File: config.mk
export PLATFORM = ihp-sg13g2
export DESIGN_NAME = cpu_regwrite_arbiter
export DESIGN_NICKNAME = d
export VERILOG_FILES = /design/src/rtl/cpu_regwrite_arbiter_pkg.sv /design/src/rtl/cpu_regwrite_arbiter_rr_pick.sv /design/src/rtl/cpu_regwrite_arbiter.sv
export SDC_FILE = /design/constraint.sdc
export NUM_CORES = 1
export LEC_CHECK = 0
export BUFFER_PORTS_ARGS = -buffer_cell sg13g2_buf_2
export CORE_ASPECT_RATIO = 1.4
export CORE_MARGIN = 20
export CORE_UTILIZATION = 45
export CTS_BUF_LIST = sg13g2_buf_4 sg13g2_buf_8
export CTS_CLUSTER_DIAMETER = 150
export DETAILED_ROUTE_END_ITERATION = 8
export PLACE_DENSITY_LB_ADDON = 0.3
export SLEW_MARGIN = 20
export SYNTH_ARGS = -nofsm -noshare
export SYNTH_HDL_FRONTEND = slang
export SYNTH_SLANG_ARGS = --single-unit
File: constraint.sdc
create_clock -name clk_i -period 4.5 [get_ports clk_i]
set_input_delay 0.45 -clock clk_i [delete_from_list [all_inputs] [get_ports clk_i]]
set_output_delay 0.45 -clock clk_i [all_outputs]
set_load 0.01 [all_outputs]
File: src/rtl/cpu_regwrite_arbiter_pkg.sv
// Shared definitions for the register-file write arbiter: requester IDs, widths,
// and the ranking helpers used by the picker and the pointer update.
package cpu_regwrite_arbiter_pkg;
    localparam int NUM_REQ          = 3;
    localparam int IDX_W            = 4;
    localparam int REQ_ID_W         = 2;
    localparam int STARVE_LIMIT_DEF = 4;

    typedef logic [REQ_ID_W-1:0] req_id_t;

    localparam req_id_t REQ_EX  = 2'd0;
    localparam req_id_t REQ_MEM = 2'd1;
    localparam req_id_t REQ_DBG = 2'd2;

    // Position of requester id in the rotation that starts at ptr (0 = first).
    function automatic logic [1:0] rank_of(input req_id_t id, input req_id_t ptr);
        logic [2:0] s;
        s = 3'(id) + 3'd3 - 3'(ptr);
        return (s >= 3'd3) ? 2'(s - 3'd3) : s[1:0];
    endfunction

    function automatic req_id_t next_ptr(input req_id_t id);
        return (id == REQ_DBG) ? REQ_EX : id + 2'd1;
    endfunction
endpackage

File: src/rtl/cpu_regwrite_arbiter_rr_pick.sv
// Ranks requesters (starved first, then rotation from ptr) and returns the top two,
// skipping a second candidate whose destination index collides with the first.
module cpu_rr_pick
    import cpu_regwrite_arbiter_pkg::*;
(
    input  logic [NUM_REQ-1:0]            valid_i,
    input  logic [NUM_REQ-1:0]            prio_i,
    input  req_id_t                       ptr_i,
    input  logic [NUM_REQ-1:0][IDX_W-1:0] index_i,
    output logic                          first_vld_o,
    output req_id_t                       first_id_o,
    output logic                          second_vld_o,
    output req_id_t                       second_id_o
);
    // Lower key wins; keys are unique because rotation ranks are distinct.
    function automatic logic [2:0] pick_min(input logic [NUM_REQ-1:0] m,
                                            input logic [NUM_REQ-1:0][2:0] key);
        logic       found;
        req_id_t    id;
        logic [2:0] best;
        found = 1'b0;
        id    = '0;
        best  = '1;
        for (int k = 0; k < NUM_REQ; k++) begin
            if (m[k] && (!found || key[k] < best)) begin
                found = 1'b1;
                id    = 2'(k);
                best  = key[k];
            end
        end
        return {found, id};
    endfunction

    logic [NUM_REQ-1:0][2:0] key;
    logic [NUM_REQ-1:0]      conflict;
    logic [NUM_REQ-1:0]      cand2;

    always_comb begin
        key = '0;
        for (int k = 0; k < NUM_REQ; k++)
            key[k] = {~prio_i[k], rank_of(2'(k), ptr_i)};
    end

    assign {first_vld_o, first_id_o} = pick_min(valid_i, key);

    // The first pick matches itself, so this mask also removes it from round two.
    always_comb begin
        conflict = '0;
        for (int k = 0; k < NUM_REQ; k++)
            conflict[k] = (index_i[k] == index_i[first_id_o]);
    end

    assign cand2 = valid_i & ~conflict;
    assign {second_vld_o, second_id_o} = pick_min(cand2, key);
endmodule

File: src/rtl/cpu_regwrite_arbiter.sv
// Dual-port register-file write arbiter for EX / MEM / DBG requesters with a
// rotating pointer, index-conflict avoidance and starvation promotion.
module cpu_regwrite_arbiter
    import cpu_regwrite_arbiter_pkg::*;
#(
    parameter int DATA_W       = 32,
    parameter int STARVE_LIMIT = STARVE_LIMIT_DEF
) (
    input  logic                             clk_i,
    input  logic                             rst_i,
    input  logic [NUM_REQ-1:0]               req_valid_i,
    input  logic [NUM_REQ-1:0][IDX_W-1:0]    req_index_i,
    input  logic [NUM_REQ-1:0][DATA_W-1:0]   req_value_i,
    output logic [NUM_REQ-1:0]               req_ready_o,
    output logic                             write_enable0_o,
    output logic [IDX_W-1:0]                 reg_write_index0_o,
    output logic [DATA_W-1:0]                value0_o,
    output logic                             write_enable1_o,
    output logic [IDX_W-1:0]                 reg_write_index1_o,
    output logic [DATA_W-1:0]                value1_o,
    output logic [NUM_REQ-1:0]               starve_o
);
    localparam int CNT_W = $clog2(STARVE_LIMIT + 1);

    req_id_t ptr_q;
    logic    first_vld, second_vld;
    req_id_t first_id, second_id;

    cpu_rr_pick u_pick (
        .valid_i      (req_valid_i),
        .prio_i       (starve_o),
        .ptr_i        (ptr_q),
        .index_i      (req_index_i),
        .first_vld_o  (first_vld),
        .first_id_o   (first_id),
        .second_vld_o (second_vld),
        .second_id_o  (second_id)
    );

    // Ready is masked by reset so nothing is handshaken while the block is held.
    always_comb begin
        req_ready_o = '0;
        if (rst_i) begin
            if (first_vld)  req_ready_o[first_id]  = 1'b1;
            if (second_vld) req_ready_o[second_id] = 1'b1;
        end
    end

    always_ff @(posedge clk_i or negedge rst_i) begin
        if (!rst_i) begin
            ptr_q              <= REQ_EX;
            write_enable0_o    <= 1'b0;
            reg_write_index0_o <= '0;
            value0_o           <= '0;
            write_enable1_o    <= 1'b0;
            reg_write_index1_o <= '0;
            value1_o           <= '0;
        end else begin
            write_enable0_o <= first_vld;
            write_enable1_o <= second_vld;
            if (first_vld) begin
                reg_write_index0_o <= req_index_i[first_id];
                value0_o           <= req_value_i[first_id];
                ptr_q              <= next_ptr(second_vld ? second_id : first_id);
            end
            if (second_vld) begin
                reg_write_index1_o <= req_index_i[second_id];
                value1_o           <= req_value_i[second_id];
            end
        end
    end

    for (genvar k = 0; k < NUM_REQ; k++) begin : g_starve
        logic [CNT_W-1:0] cnt_q;

        always_ff @(posedge clk_i or negedge rst_i) begin
            if (!rst_i)
                cnt_q <= '0;
            else if (!req_valid_i[k] || req_ready_o[k])
                cnt_q <= '0;
            else if (cnt_q != CNT_W'(STARVE_LIMIT))
                cnt_q <= cnt_q + 1'b1;
        end

        assign starve_o[k] = (cnt_q == CNT_W'(STARVE_LIMIT));
    end
endmodule

==> flow_summary.toml, run 1 <==
[floorplan]
coreArea_sq_um = 21000
pin_count = 193
die_w_um = 164
die_y_um = 213
start_util = 0.460
taps = 0
placementRows = 45
die-area_sq_um = 34900

[worst_setup_path]
path_max_fanout = 8
r2r_slack_ns = 1.74
timing.rr.start = "ptr_q[1]"
crit_family = "compound AO/OA/AOI/OAI gates"
crit_chain = "buf_2, buf_1, and2_1, a221oi_1, buf_1, a221oi_1, a221oi_1, nand2_2, buf_1, a21oi_1, buf_2"
r2r.worst_path.cells = 12
slowest_stage = "a221oi_1"
cp-end-kind = "output port"
path_buf_inv = 5
crit_required_ns = 4.05
crit_path_max_incr_delay_ns = 0.36
cp_data_arrival_time_ns = 2.45
r2r-end = "value1_o[18]"
cp-start-kind = "input pin"
criticalPathCategory = "in2out"

[hold_path]
min_delay_path_depth = 1
hold_start = "value0_o[7]"
whs_endpoint = "value0_o[7]"
hp-class = "reg2reg"

[timing]
worst_clock_skew_ns = 0.00370
drv_fanout = 1
setup_tns_ns = 0
period_needed_ns = 2.90
hold_viol_final = 0
maxSlewViolCount = 0
worst_pin_slew_ns = 0.392
rsz0062_at_grt = "false"
fin_crit_sh = 0.645
maxSlewHeadroom = 0.844
fmax_mhz = 345
finalSetupViolCount = 0

[logic_synthesis]
yosysMostFrequentCell = "mux2_1"
synthMuxAreaShare = 0.275
synth_comb_area_leader = "multiplexers"
synthCells = 541
ys.flop_type = "dfrbpq_1"
synth_cell_types = 28
synthesis.nets = 654
synth-seq-cells = 85
ys.warnings.count = 1
synth_xor_area_frac = 0.0241
ys_top_cells_by_count = "mux2_1 (146), dfrbpq_1 (85), o21ai_1 (79)"
avgSynthCellArea_sq_um = 17.8
synth_top_cell_by_area = "dfrbpq_1"
synth_compound_area_frac = 0.0974
yosys.area.top_type_share = 0.432
yosys-top-cells-area = "dfrbpq_1 (43%), mux2_1 (27%), o21ai_1 (7.4%)"
synth.cell_area_sq_um = 9640
yosysSeqAreaShare = 0.432
yosys.area_share.simple = 0.120

[cts]
cts_hold_buf = 0
clock-sinks = 85
clockBufferDepth = 2
insertion_delay_ns = 0.23
htree_levels = 4
clk_pin_slew_ns = 0.03
numCtsBuffers = 17
cts_tree = "done"
postCtsSetupBuffers = 0
cts.repair.resized = 0
cts_root_buf = "buf_8"

[detailed_routing]
viasPerCell = 6.11
drtIter0Drc = 275
wl_per_cell_um = 31.8
drc = 0
antenna_left = 0
dr_total_vias = 4771
first_pass_iters = 5
routed_wl_um = 24900

[outcome]
status = "complete, but fails checks"
violations = "max-fanout violations"

[placed_design]
io_buffers = 192
hpwl_um = 20400
place_congestion = 0.603
place_area_sq_um = 11400

[pwr]
p_seq_frac = 0.492
power.internal_mw = 2.24
peakVddDrop_mv = 3.61
power.density_nw_per_um2 = 264
switchingPower_mw = 0.883
power_mw = 3.13
power.share.clock = 0.156
leakage_nw = 642
combPwrFrac = 0.352
p_sw_frac = 0.282

[grt]
grt_max_degree = 17
grt-ovfl-total = 0
grt_pass1_wl_um = 36700
track_usage = 0.0949
grt_pass1_vias = 5024
antenna_found_initial = 0

[finish]
drive_above_1_share = 0.274
nNetsFinal = 885
antenna_cells = 0
n_fill_cell = 1172
area_growth_pct = 22.8
fin_area_sq_um = 11800

[job]
maxCapViolations = 0
==> worst max-delay path by stage <==
stage | from | cells after the start | end
final | req_valid_i[0] | 11 | req_ready_o[2]
after global routing | ptr_q[0] | 10 | req_ready_o[2]
after CTS | req_valid_i[0] | 12 | req_ready_o[2]
after detailed placement | req_valid_i[0] | 13 | value1_o[14]
after global placement | req_valid_i[0] | 13 | value1_o[12]
after floorplan | req_valid_i[0] | 12 | req_ready_o[1]
==> area by class of cell <==
type	count	area [sq um]	area share
clock buffers	17	401	0.0339
multi-input cells	404	4980	0.420
repair buffers	251	2170	0.183
inverters	13	70.8	0.00597
clock inverters	11	59.9	0.00506
flip-flops and latches	85	4160	0.352
==> placed cells by master (no fill, tap or decap), drive strengths merged, types with 3 or more instances in the layout <==
cell type,count
nand3,4
dfrbpq,85
a221oi,5
nand4,5
o21ai,79
mux2,146
nand2b,8
nor3,4
buf,268
xor2,8
a22oi,3
inv,24
nor2,48
and3,5
xnor2,8
and2,11
a21oi,11
nand2,55
==> registers in the layout, indices dropped and copies added, names as in the netlist <==
name                flops
reg_write_index1_o      4
g_starve.cnt_q          9
value0_o               32
reg_write_index0_o      4
write_enable1_o         1
ptr_q                   2
write_enable0_o         1
value1_o               32
==> routing by layer <==
| layer | track usage | routed length, um | vias up |
|---|---|---|---|
| Metal1 | - | - | 2426 |
| Metal3 | 0.138 | 10300 | 135 |
| Metal2 | 0.252 | 13700 | 2210 |
| Metal4 | 0.00247 | 824 | 0 |
| Metal5 | 0 | 0 | - |
==> power by group through the flow <==
stage | combinational [mW] | sequential (mW) | clock, mW
after floorplan | 0.653 | 1.57 | 0
after global placement | 1.09 | 1.54 | 0
after detailed placement | 1.10 | 1.55 | 0
after CTS | 1.11 | 1.54 | 0.494
after global routing | 1.20 | 1.56 | 0.526
final | 1.10 | 1.54 | 0.489
==> stage by stage <==
step / std cells / util / hold WS, ns / worst slack, ns
3_3_place_gp: 753 / 0.542 / 0.292 / 1.68
2_1_floorplan: 541 / - / 0.281 / 2.11
5_1_grt: 781 / 0.564 / 0.330 / 1.40
4_1_cts: 781 / 0.564 / 0.320 / 1.61
6_report: 781 / 0.564 / 0.316 / 1.60
3_5_place_dp: 753 / 0.542 / 0.310 / 1.58
==> cells by family after synthesis <==
logic type	after synthesis
xor gates and xnor gates	16
muxes	146
AOI/OAI and AO/OA	99
buffers and inverters	52
and+or+nand+nor	143
DFF	85
Power figures use the tool's default switching activity.
==> inputs of run 2 (changes only) <==
Clock period 4.5 ns to 2.6 ns, I/O delays scaled along.
==> flow_summary.toml, run 2 (synthesis gave the netlist of run 1 again) <==
[timing]
drv_fanout = 1
period_needed_ns = 2.41
finalSetupViolCount = 0
maxSlewViolCount = 0
rsz0062_at_grt = "false"
setup_ws_ns = 0.187
fin_crit_sh = 0.928
fmax_mhz = 414
worst_clock_skew_ns = 0.00855
maxSlewHeadroom = 0.846
setup_tns_ns = 0
whs_ns = 0.191
hold_viol_final = 0
worst_pin_slew_ns = 0.386

[detailed_routing]
drtIter0Drc = 291
dr_wl_metal3_um = 10300
antenna_left = 0
wl_per_cell_um = 31.4
wl_metal4_um = 743
routed_wl_um = 24800
viasPerCell = 6.05
dr_total_vias = 4785
wl_metal2_um = 13800
first_pass_iters = 5
drc = 0

[cts]
cts_root_buf = "buf_8"
clk_pin_slew_ns = 0.03
insertion_delay_ns = 0.24
htree_levels = 4
clockBufferDepth = 2
clock-sinks = 85
postCtsSetupBuffers = 0
numCtsBuffers = 17
cts_tree = "done"

[outcome]
status = "complete, but fails checks"
violations = "max-fanout violations"

[grt]
antenna_found_initial = 0
grt_pass1_vias = 5019
grt_pass1_wl_um = 36900
grt_max_degree = 17
grt-ovfl-total = 0
track_usage = 0.0953

[finish]
drive_above_1_share = 0.282
final_cell_mix = "buf_2 (199), mux2_1 (146), dfrbpq_1 (85)"
fin_util = 0.570
antenna_cells = 0
nNetsFinal = 895
reg.largest.list = "value0_o (32), value1_o (32), g_starve.cnt_q (9)"
area_growth_pct = 24.0
layout_commonest_cell = "buf_2"

[pwr]
leakage_nw = 637
power_mw = 5.46
power.density_nw_per_um2 = 456
peakVddDrop_mv = 9.26

[job]
maxCapViolations = 0

[placed_design]
hpwl_um = 20700
place_congestion = 0.597
place_ws_ns = 0.321
io_buffers = 192

[floorplan]
pin_count = 193
die_y_um = 213
placementRows = 45
die_w_um = 164
taps = 0
start_util = 0.460
die-area_sq_um = 34900
coreArea_sq_um = 21000

[worst_setup_path]
cp-start-kind = "register"
crit_required_ns = 2.34
cp_data_arrival_time_ns = 2.15
cp-startpoint = "ptr_q[0]"
cp-end-kind = "output port"
criticalPathCategory = "reg2out"
timing.rr.start = "ptr_q[0]"
path_max_fanout = 5

[hold_path]
hp-class = "in2reg"
hold_start = "req_value_i[89]"
run 2: changes by cell type in the layout (fill, tap and decap cells not counted):
cell | previous run | this run
buf_1 | 59 | 60
buf_2 | 192 | 199
buf_8 | 17 | 19
run 2: cell type report:
class / instances / area (sq um)
Fill cell: 1169 / 9020
Multi-Input combinational cell: 404 / 4980
Sequential cell: 85 / 4160
Timing Repair Buffer: 261 / 2290
Clock buffer: 17 / 401
Inverter: 13 / 70.8
Clock inverter: 11 / 59.9
run 2: critical path: stages, from the launching register on:
cell and delay [ns]:
dfrbpq_1 0.24, xor2_1 0.21, a21oi_1 0.07, a221oi_1 0.20, and3_1 0.25, mux2_1 0.21
a221oi_1 0.26, nand2_2 0.13, a21oi_1 0.22, buf_2 0.15
run 2: power by group:
group | internal [mW] | switching (mW)
logic | 0.975 | 0.966
clock network | 0.489 | 0.359
registers | 2.45 | 0.216
run 2: repair_timing:
| action | in CTS | in global routing |
|---|---|---|
| endpoints found under the hold margin | 0 | 0 |
| hold buffers | 0 | 0 |
| setup endpoints to repair | 0 | 1 |
| resized for setup | 0 | 0 |
run 2: per-layer routing:
| layer | track usage | up-vias | share of wire |
|---|---|---|---|
| Metal1 | - | 2447 | - |
| Metal2 | 0.255 | 2217 | 0.55 |
| Metal3 | 0.138 | 117 | 0.42 |
| Metal4 | 0.00234 | 4 | 0.030 |
| Metal5 | 0 | - | 0.00032 |
run 2: path summary, 6_finish.rpt:
| kind | end | slack [ns] | cells after the start |
|---|---|---|---|
| max in group asynchronous | reg_write_index0_o[3] | 1.54 | 4 |
| hold reg to reg | g_starve[2].cnt_q[0] | 0.31 | 1 |
| hold / removal | value1_o[25] | 0.19 | 3 |
| min in group asynchronous | value1_o[11] | 0.45 | 2 |
| setup reg to reg | value1_o[12] | 0.40 | 11 |
| setup / recovery | req_ready_o[2] | 0.19 | 9 |
run 2: metrics by stage:
stage	instance area (sq um)	std cells
6_report	12000	791
5_1_grt	12000	791
4_1_cts	12000	791
3_5_place_dp	11500	763
3_3_place_gp	11500	763
2_1_floorplan	9640	541
==> inputs of run 3 (changes only) <==
Settings changed: ABC_AREA set to 1, SETUP_SLACK_MARGIN set to 0.15.
==> flow_summary.toml, run 3 <==
[outcome]
status = "complete, but fails checks"
violations = "max-fanout violations"

[detailed_routing]
wl_per_cell_um = 23.9
antenna_left = 0
drc = 0
viasPerCell = 5.41
first_pass_iters = 4
routed_wl_um = 24600
dr_total_vias = 5572
drtIter0Drc = 288

[cts]
clk_pin_slew_ns = 0.03
htree_levels = 4
clock-sinks = 85
cts_tree = "done"
cts_root_buf = "buf_8"
insertion_delay_ns = 0.23
clockBufferDepth = 2
numCtsBuffers = 17

[logic_synthesis]
ys.flop_type = "dfrbpq_1"
synth_cell_types = 30
synth_compound_area_frac = 0.172
ys_top_cells_by_count = "nand2_1 (156), o21ai_1 (110), inv_1 (92)"
yosys-top-cells-area = "dfrbpq_1 (43%), nand2_1 (12%), o21ai_1 (10%)"
synth-seq-cells = 85
yosysMostFrequentCell = "nand2_1"
synth_top_cell_by_area = "dfrbpq_1"
synthesis.nets = 859
synth_xor_area_frac = 0.00742
avgSynthCellArea_sq_um = 13.1
yosys.area.top_type_share = 0.426
synthCells = 746
yosysSeqAreaShare = 0.426
synth.cell_area_sq_um = 9780
synthMuxAreaShare = 0
synth_comb_area_leader = "simple AND/OR/NAND/NOR gates"
ys.warnings.count = 1
yosys.area_share.simple = 0.285

[hold_path]
hp-class = "in2reg"
hold_start = "req_value_i[66]"

[timing]
finalSetupViolCount = 0
worst_clock_skew_ns = 0.00315
maxSlewViolCount = 0
rsz0062_at_grt = "true"
fmax_mhz = 412
hold_viol_final = 0
maxSlewHeadroom = 0.882
fin_crit_sh = 0.934
period_needed_ns = 2.43
worst_pin_slew_ns = 0.295
drv_fanout = 1

[finish]
layout_commonest_cell = "buf_2"
nNetsFinal = 1133
fin_util = 0.584
drive_above_1_share = 0.305
n_fill_cell = 1252
area_growth_pct = 26.4
final_cell_mix = "buf_2 (212), nand2_1 (149), o21ai_1 (110)"
antenna_cells = 0
reg.largest.list = "value0_o (32), value1_o (32), g_starve.cnt_q (9)"
instances_no_fill = 1029
multiInputGateArea_sq_um = 4580
final-seq-area_sq_um = 4170

[floorplan]
die-area_sq_um = 35300
placementRows = 45
coreArea_sq_um = 21100
die_y_um = 214
taps = 0
start_util = 0.462
die_w_um = 165
pin_count = 193

[grt]
grt_pass1_vias = 5426
antenna_found_initial = 0
grt_max_degree = 17
track_usage = 0.0920
grt-ovfl-total = 0
grt_pass1_wl_um = 36400

[worst_setup_path]
timing.rr.start = "g_starve[0].cnt_q[2]"
cp-start-kind = "register"
cp-end-kind = "output port"
path_max_fanout = 8
cp-startpoint = "g_starve[0].cnt_q[2]"
crit_required_ns = 2.34
criticalPathCategory = "reg2out"
cp_data_arrival_time_ns = 2.17

[pwr]
power.density_nw_per_um2 = 427
peakVddDrop_mv = 11.5
leakage_nw = 612

[placed_design]
io_buffers = 192
hpwl_um = 20100
place_congestion = 0.573
place_inst = 976

[job]
maxCapViolations = 0
[run 3: metal layers]
| metal | GRT usage | vias up | part of all wire | wire [um] |
|---|---|---|---|---|
| Metal4 | 0.000641 | 2 | 0.032 | 783 |
| Metal1 | - | 3015 | - | - |
| Metal2 | 0.241 | 2431 | 0.56 | 13700 |
| Metal5 | 0 | - | 0.00016 | 4 |
| Metal3 | 0.137 | 124 | 0.41 | 10100 |
[run 3: layout make-up]
cell class              count  share of cell area
multi-input cells         523               0.371
flip-flops and latches     85               0.338
repair buffers            297               0.209
inverters                  96              0.0449
clock buffers              17              0.0325
clock inverters            11             0.00485
[run 3: power breakdown]
| group | internal [mW] | switching [mW] |
|---|---|---|
| clock network | 0.489 | 0.349 |
| registers | 2.45 | 0.199 |
| logic | 0.735 | 1.05 |
| total | 3.68 | 1.59 |
[run 3: what timing repair did]
| action | in CTS | in global routing |
|---|---|---|
| setup endpoints to repair | 2 | 44 |
| setup buffers | 6 | 19 |
| gates resized for setup | 3 | 28 |
| hold buffers | 0 | 0 |
| pin swaps | 3 | 10 |
[run 3: through the flow]
stage	cell area (sq um)	TNS, ns	power, mW	setup slack (ns)	hold slack (ns)
2_1_floorplan	9780	0	3.67	0.534	0.246
3_3_place_gp	11600	0	4.38	0.228	0.263
3_5_place_dp	11600	0	4.40	0.159	0.265
4_1_cts	12100	0	5.25	0.135	0.220
5_1_grt	12400	-0.134	5.59	-0.0575	0.221
6_report	12400	0	5.27	0.171	0.236
[run 3: critical path, cell delays in order, from the launching register on]
cell and delay (ns):
dfrbpq_2 0.19, inv_1 0.05, nor3_2 0.15, nand3_1 0.13, nand3_1 0.10, nand2_1 0.07, nand3_1 0.06, nand2_2 0.13
buf_1 0.11, nand2_2 0.05, nand2_2 0.06, nand2_2 0.04, nand2_2 0.05, nor2_2 0.07, nand2_2 0.07, nand2_1 0.06
nand3_1 0.09, nand3_1 0.07, nand2_2 0.09, buf_1 0.09, nand2_2 0.04, and2_1 0.09, buf_2 0.08
[run 3: kinds of logic (layout without fill, tap and decap cells)]
logic type                Yosys count  count (layout)
xor gates and xnor gates            5               5
DFF                                85              85
AOI/OAI and AO/OA                 183             183
and+or+nand+nor                   335             335
buffers and inverters             138             421
[run 3: final timing paths]
| path | to | slack, ns | cells after the start |
|---|---|---|---|
| max | req_ready_o[2] | 0.17 | 22 |
| min | value1_o[2] | 0.24 | 3 |
| max reg2reg | value1_o[11] | 0.32 | 25 |
| min reg2reg | g_starve[2].cnt_q[0] | 0.27 | 1 |
| max in group asynchronous | reg_write_index0_o[1] | 1.54 | 4 |
| min in group asynchronous | value0_o[18] | 0.29 | 1 |
